<file path="src/rtl/reg_sel_flag_bank_if.sv">
// Control and status bundle for the register-select flag bank.
// The master is the datapath controller; the slave is the flag bank itself.
interface reg_sel_flag_bank_if #(
  parameter int NCH   = 4,
  parameter int CNT_W = 8
);
  logic                 flag_clr;
  logic [NCH-1:0]       flag_tog;
  logic [NCH-1:0]       flag_ld;
  logic [NCH-1:0]       flag_ld_val;
  logic                 snap_save;
  logic                 snap_rest;
  logic [NCH-1:0]       flag;
  logic [NCH-1:0]       flag_prev;
  logic [NCH*CNT_W-1:0] tog_cnt;
  logic [NCH-1:0]       cnt_sat;
  logic                 snap_valid;

  modport master (
    output flag_clr, flag_tog, flag_ld, flag_ld_val, snap_save, snap_rest,
    input  flag, flag_prev, tog_cnt, cnt_sat, snap_valid
  );

  modport slave (
    input  flag_clr, flag_tog, flag_ld, flag_ld_val, snap_save, snap_rest,
    output flag, flag_prev, tog_cnt, cnt_sat, snap_valid
  );
endinterface

</file>
<file path="src/rtl/reg_sel_flag_bank.sv">
// Bank of register-select flags for the modular inverse/division datapath.
// Each flag says which physical register holds an operand (1 = primary,
// 0 = alternate). Adds explicit load, a one-deep snapshot for aborting an
// iteration, and a saturating per-channel toggle counter used to cross-check
// the swap count against the iteration count.
module reg_sel_flag_bank #(
  parameter int             NCH     = 4,
  parameter logic [NCH-1:0] RST_VAL = {NCH{1'b1}},
  parameter int             CNT_W   = 8
) (
  input  logic               clk,
  input  logic               rst_n,
  reg_sel_flag_bank_if.slave bus
);

  logic [NCH-1:0]            r_flag;
  logic [NCH-1:0]            r_flag_prev;
  logic [NCH-1:0]            r_snap;
  logic                      r_snap_valid;
  logic [NCH-1:0][CNT_W-1:0] r_cnt;
  logic [NCH-1:0]            r_cnt_sat;

  logic                      w_rest_en;
  logic                      w_save_en;
  logic [NCH-1:0]            w_flag_nxt;
  logic [NCH-1:0]            w_tog_app;
  logic [NCH-1:0][CNT_W-1:0] w_cnt_nxt;
  logic [NCH-1:0]            w_sat_nxt;

  // Increment that sticks at all-ones instead of wrapping.
  function automatic logic [CNT_W-1:0] sat_inc(input logic [CNT_W-1:0] v);
    return (&v) ? v : v + CNT_W'(1);
  endfunction

  // Next-state selection: clear > valid restore > load > toggle > hold.
  // A restore always blocks a same-cycle save, even if the snapshot is empty,
  // and a clear blocks a save so the snapshot survives the clear untouched.
  always_comb begin
    w_rest_en  = bus.snap_rest & r_snap_valid;
    w_save_en  = bus.snap_save & ~bus.snap_rest & ~bus.flag_clr;
    w_flag_nxt = r_flag;
    w_tog_app  = '0;
    w_cnt_nxt  = r_cnt;
    w_sat_nxt  = '0;
    for (int i = 0; i < NCH; i++) begin
      if (bus.flag_clr) begin
        w_flag_nxt[i] = RST_VAL[i];
      end else if (w_rest_en) begin
        w_flag_nxt[i] = r_snap[i];
      end else if (bus.flag_ld[i]) begin
        w_flag_nxt[i] = bus.flag_ld_val[i];
      end else if (bus.flag_tog[i]) begin
        w_flag_nxt[i] = ~r_flag[i];
        w_tog_app[i]  = 1'b1;
      end

      if (bus.flag_clr) begin
        w_cnt_nxt[i] = '0;
      end else if (w_tog_app[i]) begin
        w_cnt_nxt[i] = sat_inc(r_cnt[i]);
      end
      w_sat_nxt[i] = &w_cnt_nxt[i];
    end
  end

  // State registers; reset overrides every other request in the same cycle.
  always_ff @(posedge clk) begin
    if (!rst_n) begin
      r_flag       <= RST_VAL;
      r_flag_prev  <= RST_VAL;
      r_snap       <= RST_VAL;
      r_snap_valid <= 1'b0;
      r_cnt        <= '0;
      r_cnt_sat    <= '0;
    end else begin
      r_flag      <= w_flag_nxt;
      r_flag_prev <= r_flag;
      r_cnt       <= w_cnt_nxt;
      r_cnt_sat   <= w_sat_nxt;
      if (w_save_en) begin
        r_snap       <= r_flag;
        r_snap_valid <= 1'b1;
      end
    end
  end

  assign bus.flag       = r_flag;
  assign bus.flag_prev  = r_flag_prev;
  assign bus.tog_cnt    = r_cnt;
  assign bus.cnt_sat    = r_cnt_sat;
  assign bus.snap_valid = r_snap_valid;

endmodule
</file>
<file path="src/flat_wrapper.sv">
// flat-port wrapper written by rule: the top's interface ports become plain ports
module reg_sel_flag_bank_flat 
#(
  parameter int             NCH     = 4,
  parameter logic [NCH-1:0] RST_VAL = {NCH{1'b1}},
  parameter int             CNT_W   = 8
)
  (clk, rst_n, bus_flag_clr, bus_flag_tog, bus_flag_ld, bus_flag_ld_val, bus_snap_save, bus_snap_rest, bus_flag, bus_flag_prev, bus_tog_cnt, bus_cnt_sat, bus_snap_valid);
  reg_sel_flag_bank_if #(.NCH(NCH), .CNT_W(CNT_W)) bus_i ();
  input  logic clk;
  input  logic rst_n;
  input wire logic [$bits(bus_i.flag_clr)-1:0] bus_flag_clr;
  input wire logic [$bits(bus_i.flag_tog)-1:0] bus_flag_tog;
  input wire logic [$bits(bus_i.flag_ld)-1:0] bus_flag_ld;
  input wire logic [$bits(bus_i.flag_ld_val)-1:0] bus_flag_ld_val;
  input wire logic [$bits(bus_i.snap_save)-1:0] bus_snap_save;
  input wire logic [$bits(bus_i.snap_rest)-1:0] bus_snap_rest;
  output wire logic [$bits(bus_i.flag)-1:0] bus_flag;
  output wire logic [$bits(bus_i.flag_prev)-1:0] bus_flag_prev;
  output wire logic [$bits(bus_i.tog_cnt)-1:0] bus_tog_cnt;
  output wire logic [$bits(bus_i.cnt_sat)-1:0] bus_cnt_sat;
  output wire logic [$bits(bus_i.snap_valid)-1:0] bus_snap_valid;
  assign bus_i.flag_clr = bus_flag_clr;
  assign bus_i.flag_tog = bus_flag_tog;
  assign bus_i.flag_ld = bus_flag_ld;
  assign bus_i.flag_ld_val = bus_flag_ld_val;
  assign bus_i.snap_save = bus_snap_save;
  assign bus_i.snap_rest = bus_snap_rest;
  assign bus_flag = bus_i.flag;
  assign bus_flag_prev = bus_i.flag_prev;
  assign bus_tog_cnt = bus_i.tog_cnt;
  assign bus_cnt_sat = bus_i.cnt_sat;
  assign bus_snap_valid = bus_i.snap_valid;
  reg_sel_flag_bank #(.NCH(NCH), .RST_VAL(RST_VAL), .CNT_W(CNT_W)) u_core (.clk(clk), .rst_n(rst_n), .bus(bus_i));
endmodule
</file>
<file path="config.mk">
export PLATFORM = ihp-sg13g2
export DESIGN_NAME = reg_sel_flag_bank_flat
export DESIGN_NICKNAME = d
export VERILOG_FILES = /design/src/rtl/reg_sel_flag_bank_if.sv /design/src/rtl/reg_sel_flag_bank.sv /design/src/flat_wrapper.sv
export SDC_FILE = /design/constraint.sdc
export NUM_CORES = 1
export LEC_CHECK = 0
export BUFFER_PORTS_ARGS = -buffer_cell sg13g2_buf_2
export CAP_MARGIN = 10
export CELL_PAD_IN_SITES_DETAIL_PLACEMENT = 1
export CELL_PAD_IN_SITES_GLOBAL_PLACEMENT = 2
export CORE_ASPECT_RATIO = 0.7
export CORE_MARGIN = 25
export CORE_UTILIZATION = 38
export DETAILED_ROUTE_END_ITERATION = 8
export PLACE_DENSITY_LB_ADDON = 0.1
export SYNTH_ARGS = -nofsm -noshare
export SYNTH_HDL_FRONTEND = slang
export SYNTH_SLANG_ARGS = --single-unit
export TNS_END_PERCENT = 50
</file>
<file path="constraint.sdc">
create_clock -name clk -period 3 [get_ports clk]
set_clock_uncertainty 0.15 [all_clocks]
set_input_delay 0.6 -clock clk [delete_from_list [all_inputs] [get_ports clk]]
set_output_delay 0.6 -clock clk [all_outputs]
set_load 0.02 [all_outputs]
</file>
==> flow_metrics.py, run 1 <==
metrics = {
    "job": {
        "drv_cap": 0,
    },
    "hold_path": {
        "hp-class": "reg2reg",
        "whs_path_depth": 2,
        "min_to": "u_core.bus.flag[1]$_SDFFE_PP1P_",
        "worstHoldStart": "u_core.r_snap[1]$_SDFFE_PN1P_",
    },
    "clocking": {
        "cts_hold_buf": 0,
        "cts_buffers": 9,
        "path_clk_slew_ns": 0.05,
        "clk_latency_ns": 0.24,
        "post_cts.repair.setup_buffers": 0,
        "tritoncts": "built",
        "cts_resized": 0,
        "htreeDepth": 3,
        "clockBufferDepth": 2,
        "cts_root_buffer": "buf_4",
        "cts.sinks": 49,
    },
    "worst_setup_path": {
        "slowest_delay_ns": 0.27,
        "worstPathArrival_ns": 1.75,
        "critPathCaptureType": "register",
        "r2r_setup_slack_ns": 1.40,
        "critPathMaxFanout": 8,
        "critical_path.slowest_cell": "nand3_1",
        "critPathMostFrequentCell": "nor3_2",
        "crit_chain": "buf_2 > a21o_1 > buf_1 > nor3_2 > nand3_1 > and2_1 > nor3_2",
        "worst-r2r-cell-count": 6,
        "crit_path_start_kind": "input pin",
        "r2r_start": "u_core.bus.snap_valid$_SDFFE_PN0P_",
        "r2r-end": "u_core.bus.tog_cnt[14]$_SDFF_PN0_",
        "critical_path_class": "in2reg",
        "critPathRequiredTime_ns": 2.96,
    },
    "sta": {
        "max_slew.worst_pin.slew_ns": 0.3345,
        "finalCritPeriodShare_pct": 59.67,
        "fin_ws_ns": 1.210,
        "fanout_violations": 0,
        "setup_viol": 0,
        "slew_headroom_pct": 86.66,
        "setup_tns_ns": 0,
        "layout_min_cycle_time_ns": 1.790,
        "fmax_mhz": 558.7,
        "hold_viol_final": 0,
        "grt_setup_unrepaired": "no",
        "drv_slew": 0,
    },
    "drt": {
        "drtAntennaViolNets": 0,
        "drc": 0,
        "drt_wl_total_um": 10580,
        "vias": 2229,
        "drt_iter0_drc": 133,
        "drt-wirelength-per-cell_um": 25.87,
        "firstDrtPassIters": 4,
        "vias_per_cell": 5.450,
    },
    "global_route": {
        "gr-total-overflow": 0,
        "grt_pass1_vias": 2456,
        "grt_max_degree": 9,
        "track_usage_pct": 5.704,
        "grt_pass1_wl_um": 16430,
        "antenna_found_initial": 0,
    },
    "logic_synthesis": {
        "synth_area_per_cell_um2": 16.15,
        "ys_seq_area_share_pct": 52.52,
        "ys_types": 28,
        "ys_warn_count": 1,
        "ys_seq_elements": 49,
        "synthCells": 283,
        "synthFlopType": "dfrbpq_1",
        "netlist_area_um2": 4570,
        "synth_top_area_share_pct": 52.52,
        "synth_common_cells": "dfrbpq_1 (49), nand2_1 (32), nor3_1 (24)",
        "synth_area_leaders": "dfrbpq_1 (53%), nand2_1 (5.1%), nor3_1 (4.8%)",
        "synth_top_area_cell": "dfrbpq_1",
        "synth_most_common_cell": "dfrbpq_1",
    },
    "cells_and_area": {
        "utilization_pct": 49.70,
        "antenna_cells": 0,
        "n_fill_cell": 821,
        "layout.nets": 421,
        "syn_to_final_growth_pct": 23.42,
        "layout-drive-gt1-share_pct": 18.09,
    },
    "place": {
        "dp_slack_ns": 0.9675,
        "dp_hpwl_um": 8476,
        "routabilityCongestion": 0.4951,
        "numPortBuffers": 61,
    },
    "die": {
        "ioPinCount": 62,
        "std_cell_rows": 23,
        "start_util_pct": 40.27,
        "taps": 0,
        "die_w_um": 181.1,
        "placeableCoreArea_um2": 11350,
        "die_h_um": 141.8,
        "fp.dieArea_um2": 25670,
    },
    "status": {
        "status": "complete, no violations",
    },
    "pwr": {
        "p_leak_nw": 337.1,
        "powerDensity_nw_per_um2": 215.5,
        "irDropWorstVdd_mv": 2.696,
    },
}
[layout by cell type, fill, tap and decap left out, types with 7 or more instances in the layout]
cell type  count
tiehi         49
buf_2         61
buf_1          8
nand4_1        7
inv_1         22
o21ai_1       15
nand3_1       17
dfrbpq_1      49
and2_1        15
nor2_1        21
nor2b_1        9
nand2_1       32
and4_1         7
nor3_1        24
buf_4          9
a21oi_1       22
[how the worst max path moves through the flow]
stage                     slack (ns)  cells after the start                                end     startpoint
final                           1.21                      7  u_core.bus.tog_cnt[14]$_SDFF_PN0_  bus_snap_rest
after global routing            1.07                      7  u_core.bus.tog_cnt[14]$_SDFF_PN0_  bus_snap_rest
after CTS                       1.22                      7  u_core.bus.tog_cnt[14]$_SDFF_PN0_  bus_snap_rest
after detailed placement        0.97                      7  u_core.bus.tog_cnt[14]$_SDFF_PN0_  bus_snap_rest
after global placement          1.02                      7  u_core.bus.tog_cnt[15]$_SDFF_PN0_  bus_snap_rest
after floorplan                 1.36                      6  u_core.bus.tog_cnt[22]$_SDFF_PN0_  bus_snap_rest
[sequential cells by signal, summed over array words and instances (netlist names)]
| signal | flops |
|---|---|
| u_core.bus.snap_valid | 1 |
| u_core.bus.flag_prev | 4 |
| u_core.bus.cnt_sat | 4 |
| u_core.bus.flag | 4 |
| u_core.bus.tog_cnt | 32 |
| u_core.r_snap | 4 |
[kinds of logic after synthesis]
logic type                synth area share, %
DFF                                     52.52
and+or+nand+nor                         33.47
other                                  0.1588
xor gates and xnor gates                1.588
muxes                                  0.7940
AOI/OAI and AO/OA                       8.415
buffers and inverters                   3.057
[layer usage]
layer,up-vias,GRT usage (%),wire length [um]
Metal1,1228,-,-
Metal2,990,13.25,5396
Metal3,11,9.944,5149
Metal4,0,0,34
Metal5,-,0,0
[worst max-delay path, delay by kind of cell]
family	cells	cell delay, ns
AOI/OAI and AO/OA	1	0.15
and+or+nand+nor	4	0.76
buffers and inverters	2	0.25
[layout make-up]
| class | count | area, um2 | area share (%) |
|---|---|---|---|
| clock buffer | 9 | 130.6 | 2.316 |
| tie | 49 | 355.6 | 6.304 |
| clock inverter | 7 | 38.10 | 0.6755 |
| multi-input combinational | 211 | 2023 | 35.86 |
| timing repair buffer | 69 | 611.5 | 10.84 |
| sequential | 49 | 2400 | 42.55 |
| inverter | 15 | 81.65 | 1.447 |
[stage by stage]
step / power (mW) / hold slack [ns] / cells / cell area (um2)
detailed placement: 0.9533 / 0.1598 / 393 / 5472
floorplan: 0.9264 / 0.1405 / 331 / 4919
global placement: 0.9524 / 0.1524 / 393 / 5472
CTS: 1.223 / 0.1751 / 409 / 5641
global route: 1.259 / 0.1879 / 409 / 5641
finish: 1.216 / 0.1719 / 409 / 5641
[power by group]
group          internal (mW)  switching [mW]
clock                  0.118           0.157
sequential             0.873         0.00515
combinational         0.0227          0.0392
Power figures use the tool's default switching activity.
==> run 2, diff against run 1 <==
--- a/config.mk
+++ b/config.mk
@@ -11,7 +11,7 @@
 export CELL_PAD_IN_SITES_GLOBAL_PLACEMENT = 2
 export CORE_ASPECT_RATIO = 0.7
 export CORE_MARGIN = 25
-export CORE_UTILIZATION = 38
+export CORE_UTILIZATION = 35
 export DETAILED_ROUTE_END_ITERATION = 8
 export PLACE_DENSITY_LB_ADDON = 0.1
 export SYNTH_ARGS = -nofsm -noshare
==> constraint.sdc (replaced) <==
create_clock -name clk -period 1.7 [get_ports clk]
set_clock_uncertainty 0.15 [all_clocks]
set_input_delay 0.34 -clock clk [delete_from_list [all_inputs] [get_ports clk]]
set_output_delay 0.34 -clock clk [all_outputs]
set_load 0.02 [all_outputs]
==> run 2 against run 1 <==
Compared with the run above:
- final cell count increased by 2.2%
- global-route usage decreased by 0.22 points
- sequential cell count unchanged
- sequential share of layout area decreased by 0.49 points
==> flow_metrics.py, run 2 (synthesis gave the netlist of run 1 again) <==
metrics = {
    "drt": {
        "drt_wl_total_um": 10660,
        "drtAntennaViolNets": 0,
        "drc": 0,
        "firstDrtPassIters": 4,
        "vias_per_cell": 5.469,
        "drt_iter0_drc": 122,
        "vias": 2286,
        "drt-wirelength-per-cell_um": 25.51,
    },
    "worst_setup_path": {
        "r2r_setup_slack_ns": 0.23,
        "critPathCaptureType": "register",
        "crit_family": "compound AO/OA/AOI/OAI gates",
        "crit_buf_inv": 2,
        "worstPathArrival_ns": 1.40,
        "r2r_start": "u_core.bus.snap_valid$_SDFFE_PN0P_",
        "critical_path_class": "reg2reg",
        "slowest_delay_ns": 0.24,
        "critPathMaxFanout": 8,
        "worst-r2r-cell-count": 6,
        "critPathMostFrequentCell": "buf_1",
        "crit_path_start_kind": "register",
        "critPathRequiredTime_ns": 1.63,
        "crit_chain": "a21o_1 > buf_1 > nor3_2 > buf_1 > a21oi_1 > nor4_1",
        "r2r-end": "u_core.bus.cnt_sat[3]$_SDFF_PN0_",
        "critical_path.slowest_cell": "dfrbpq_1",
    },
    "sta": {
        "grt_setup_unrepaired": "no",
        "whs_ns": 0.1593,
        "slew_headroom_pct": 89.21,
        "finalCritPeriodShare_pct": 86.49,
        "setup_viol": 0,
        "fanout_violations": 0,
        "fmax_mhz": 680.1,
        "layout_min_cycle_time_ns": 1.470,
        "drv_slew": 0,
        "fin_ws_ns": 0.2297,
        "hold_viol_final": 0,
        "setup_tns_ns": 0,
        "max_slew.worst_pin.slew_ns": 0.2707,
    },
    "pwr": {
        "p_int_mw": 1.790,
        "p_leak_nw": 397.0,
        "p_sw_share_pct": 16.70,
        "p_clk_share_pct": 22.7,
        "total_power_mw": 2.149,
        "powerDensity_nw_per_um2": 376.6,
        "p_switching_mw": 0.3588,
        "comb_power_share_pct": 5.1,
        "sequentialPowerShare_pct": 72.1,
        "irDropWorstVdd_mv": 2.673,
    },
    "cells_and_area": {
        "antenna_cells": 0,
        "fin_cells": 418,
        "layout.nets": 430,
        "layout_commonest_cell": "buf_2",
        "layout-drive-gt1-share_pct": 17.70,
        "syn_to_final_growth_pct": 24.85,
        "largest_reg_flops": 32,
        "layout_common_cells": "buf_2 (61), dfrbpq_1 (49), tiehi (49)",
    },
    "global_route": {
        "track_usage_pct": 5.479,
        "grt_pass1_vias": 2543,
        "grt_max_degree": 9,
        "gr-total-overflow": 0,
        "antenna_found_initial": 0,
        "grt_pass1_wl_um": 16790,
    },
    "die": {
        "placeableCoreArea_um2": 12320,
        "die_h_um": 145.6,
        "die_w_um": 186.6,
        "taps": 0,
        "start_util_pct": 37.09,
        "ioPinCount": 62,
        "fp.dieArea_um2": 27170,
        "std_cell_rows": 24,
    },
    "job": {
        "drv_cap": 0,
    },
    "place": {
        "dp_slack_ns": 0.04943,
        "place_inst": 402,
        "numPortBuffers": 61,
        "routabilityCongestion": 0.4940,
        "dp_hpwl_um": 8534,
    },
    "clocking": {
        "post_cts.repair.setup_buffers": 0,
        "htreeDepth": 3,
        "cts_root_buffer": "buf_4",
        "cts_buffers": 9,
        "cts_resized": 0,
        "cts_hold_buf": 0,
        "clk_latency_ns": 0.24,
        "tritoncts": "built",
        "cts.sinks": 49,
        "path_clk_slew_ns": 0.05,
        "clockBufferDepth": 2,
    },
    "hold_path": {
        "worstHoldStart": "rst_n",
        "hp-class": "in2reg",
        "min_to": "u_core.bus.flag_prev[3]$_SDFF_PN1_",
        "whs_path_depth": 2,
    },
    "status": {
        "status": "complete, no violations",
    },
}
run 2: changes by cell type in the layout (fill, tap and decap cells not counted):
cell	delta
buf_1	+9
run 2: worst max path at each step:
stage                                            start                           endpoint  depth (start not counted)
detailed placement                       bus_snap_rest   u_core.bus.cnt_sat[0]$_SDFF_PN0_                          6
CTS                 u_core.bus.snap_valid$_SDFFE_PN0P_   u_core.bus.cnt_sat[0]$_SDFF_PN0_                          5
global route        u_core.bus.snap_valid$_SDFFE_PN0P_   u_core.bus.cnt_sat[3]$_SDFF_PN0_                          6
finish              u_core.bus.snap_valid$_SDFFE_PN0P_   u_core.bus.cnt_sat[3]$_SDFF_PN0_                          6
floorplan                                bus_snap_rest  u_core.bus.tog_cnt[22]$_SDFF_PN0_                          6
global placement                         bus_snap_rest   u_core.bus.cnt_sat[0]$_SDFF_PN0_                          6
run 2: metal layers:
metal | GRT usage [%] | vias to the layer above | wire (um)
Metal5 | 0 | - | 0
Metal4 | 0 | 0 | 74
Metal3 | 9.557 | 16 | 5262
Metal2 | 12.63 | 1026 | 5326
Metal1 | - | 1244 | -
run 2: final cells by class:
class                   count  area, um2
clock buffers               9      130.6
tie cells                  49      355.6
fillers                   879       6617
repair buffers             78      676.8
clock inverters             7      38.10
multi-input cells         211       2023
inverters                  15      81.65
flip-flops and latches     49       2400
run 2: power by group through the flow:
stage          sequential, mW  clock (mW)  combinational (mW)
5_1_grt                  1.55       0.568               0.126
6_report                 1.55       0.488               0.111
3_5_place_dp             1.57           0               0.111
3_3_place_gp             1.57           0               0.109
2_1_floorplan            1.58           0              0.0572
4_1_cts                  1.55       0.514               0.111
run 2: metrics by stage:
stage	instance area, um2	util (%)
finish	5706	46.30
global route	5706	46.30
CTS	5706	46.30
detailed placement	5538	44.94
global placement	5538	44.94
floorplan	4919	-
==> run 3, diff against run 2 <==
--- a/config.mk
+++ b/config.mk
@@ -7,13 +7,14 @@
 export LEC_CHECK = 0
 export BUFFER_PORTS_ARGS = -buffer_cell sg13g2_buf_2
 export CAP_MARGIN = 10
-export CELL_PAD_IN_SITES_DETAIL_PLACEMENT = 1
+export CELL_PAD_IN_SITES_DETAIL_PLACEMENT = 0
 export CELL_PAD_IN_SITES_GLOBAL_PLACEMENT = 2
 export CORE_ASPECT_RATIO = 0.7
 export CORE_MARGIN = 25
-export CORE_UTILIZATION = 35
+export CORE_UTILIZATION = 38
 export DETAILED_ROUTE_END_ITERATION = 8
 export PLACE_DENSITY_LB_ADDON = 0.1
+export RECOVER_POWER = 50
 export SYNTH_ARGS = -nofsm -noshare
 export SYNTH_HDL_FRONTEND = slang
 export SYNTH_SLANG_ARGS = --single-unit
==> constraint.sdc (replaced) <==
create_clock -name clk -period 1.8 [get_ports clk]
set_clock_uncertainty 0.15 [all_clocks]
set_input_delay 0.36 -clock clk [delete_from_list [all_inputs] [get_ports clk]]
set_output_delay 0.36 -clock clk [all_outputs]
set_load 0.02 [all_outputs]
==> run 3 against run 2 <==
Compared with the run above:
- sequential share of layout area up 0.82 points
- combinational power down 11%
- clock-buffer cell count unchanged
- via count down 2.4%
- worst hold slack better by 0.0037 ns
- sequential power down 6%
- power down 6.1%
- die area down 5.5%
- core utilization up 3.0 points
- global-route usage down 0.19 points
- critical endpoint is now u_core.bus.tog_cnt[31]$_SDFF_PN0_
- largest cell class unchanged
- largest power group unchanged
==> flow_metrics.py, run 3 (synthesis gave the netlist of run 1 again) <==
metrics = {
    "clocking": {
        "cts_resized": 0,
        "path_clk_slew_ns": 0.05,
        "cts_buffers": 9,
        "cts.sinks": 49,
        "post_cts.repair.setup_buffers": 0,
        "clk_latency_ns": 0.24,
        "tritoncts": "built",
        "htreeDepth": 3,
        "cts_hold_buf": 0,
        "cts_root_buffer": "buf_4",
        "clockBufferDepth": 2,
    },
    "worst_setup_path": {
        "worstPathArrival_ns": 1.45,
        "critical_path_class": "in2reg",
        "r2r_setup_slack_ns": 0.33,
        "crit_cells": 7,
        "r2r-end": "u_core.bus.tog_cnt[31]$_SDFF_PN0_",
        "r2r_start": "u_core.bus.snap_valid$_SDFFE_PN0P_",
        "critPathCaptureType": "register",
        "crit_path_start_kind": "input pin",
        "crit_buf_inv": 2,
        "critical_path.slowest_cell": "a21o_1",
        "critPathMaxFanout": 8,
        "crit_family": "simple AND/OR/NAND/NOR gates",
        "crit_chain": "buf_1 > a21o_1 > buf_1 > nor3_2 > nand3_1 > or2_1 > a21oi_1",
        "slowest_delay_ns": 0.25,
        "critPathRequiredTime_ns": 1.76,
        "critPathMostFrequentCell": "buf_1",
        "worst-r2r-cell-count": 6,
    },
    "place": {
        "routabilityCongestion": 0.5063,
        "place_inst": 396,
        "numPortBuffers": 61,
        "dp_hpwl_um": 7869,
    },
    "drt": {
        "drtAntennaViolNets": 0,
        "vias_per_cell": 5.413,
        "firstDrtPassIters": 4,
        "drt_iter0_drc": 119,
        "drt-wirelength-per-cell_um": 23.82,
        "drt_wl_total_um": 9813,
        "drc": 0,
        "vias": 2230,
    },
    "global_route": {
        "grt_pass1_wl_um": 15140,
        "grt_max_degree": 9,
        "antenna_found_initial": 0,
        "grt_util_metal4_pct": 0,
        "metal2_usage_pct": 11.61,
        "grt_pass1_vias": 2351,
        "use_metal3_pct": 9.718,
        "track_usage_pct": 5.284,
        "gr-total-overflow": 0,
        "busiest_layer": "Metal2",
    },
    "pwr": {
        "total_power_mw": 2.018,
        "powerDensity_nw_per_um2": 360.5,
        "p_leak_nw": 371.3,
        "irDropWorstVdd_mv": 2.421,
    },
    "cells_and_area": {
        "layout-drive-gt1-share_pct": 9.223,
        "antenna_cells": 0,
        "layout.nets": 424,
        "syn_to_final_growth_pct": 22.47,
        "layout_common_cells": "dfrbpq_1 (49), tiehi (49), buf_1 (47)",
        "largest_reg_flops": 32,
        "fin_cells": 412,
    },
    "die": {
        "taps": 0,
        "start_util_pct": 40.27,
        "fp.dieArea_um2": 25670,
        "placeableCoreArea_um2": 11350,
        "die_h_um": 141.8,
        "std_cell_rows": 23,
        "ioPinCount": 62,
        "die_w_um": 181.1,
    },
    "sta": {
        "layout_min_cycle_time_ns": 1.484,
        "fmax_mhz": 674.0,
        "hold_viol_final": 0,
        "drv_slew": 0,
        "max_slew.worst_pin.slew_ns": 0.2523,
        "finalCritPeriodShare_pct": 82.43,
        "setup_viol": 0,
        "setup_tns_ns": 0,
        "grt_setup_unrepaired": "no",
        "slew_headroom_pct": 89.94,
        "fanout_violations": 0,
    },
    "hold_path": {
        "hp-class": "reg2reg",
        "min_to": "u_core.bus.flag[2]$_SDFFE_PP1P_",
        "whs_path_depth": 2,
        "worstHoldStart": "u_core.r_snap[2]$_SDFFE_PN1P_",
    },
    "job": {
        "drv_cap": 0,
    },
    "status": {
        "status": "complete, no violations",
    },
}
run 3: final cells by class:
class	count	area, um2
multi-input combinational	211	2023
clock inverter	7	38.10
clock buffer	9	130.6
fill	703	5753
sequential	49	2400
timing repair buffer	72	567.9
inverter	15	81.65
tie	49	355.6
run 3: worst register-to-register path, stage by stage (launching register included):
cell and delay (ns):
dfrbpq_1 0.23, a21o_1 0.24, buf_1 0.13, nor3_2 0.19, nand3_1 0.19, or2_1 0.14
a21oi_1 0.06
run 3: worst max path at each step:
stage / startpoint / to / slack [ns]
global route: u_core.bus.snap_valid$_SDFFE_PN0P_ / u_core.bus.tog_cnt[30]$_SDFF_PN0_ / 0.19
CTS: u_core.bus.snap_valid$_SDFFE_PN0P_ / u_core.bus.tog_cnt[31]$_SDFF_PN0_ / 0.34
detailed placement: bus_flag_clr / u_core.bus.tog_cnt[31]$_SDFF_PN0_ / 0.13
global placement: bus_flag_clr / u_core.bus.tog_cnt[30]$_SDFF_PN0_ / 0.15
finish: bus_flag_clr / u_core.bus.tog_cnt[31]$_SDFF_PN0_ / 0.32
floorplan: bus_snap_rest / u_core.bus.tog_cnt[22]$_SDFF_PN0_ / 0.40
run 3: per-layer routing:
metal | share of wire [%] | wire length, um
Metal2 | 48 | 4750
Metal3 | 51 | 4983
Metal5 | 0 | 0
Metal4 | 0.81 | 79
run 3: report_power, final:
part	total, mW	internal, mW	switching, mW
clock	0.455	0.196	0.258
combinational	0.0983	0.0356	0.0626
sequential	1.46	1.46	0.00883
total	2.02	1.69	0.330
run 3: per-stage QoR:
step	area, um2	setup slack, ns	util, %	hold WS (ns)
5_1_grt	5597	0.1901	49.31	0.1781
3_3_place_gp	5494	0.1541	48.40	0.1494
6_report	5597	0.3163	49.31	0.1630
2_1_floorplan	4919	0.3993	-	0.1405
3_5_place_dp	5494	0.1295	48.40	0.1507
4_1_cts	5663	0.3390	49.89	0.1613
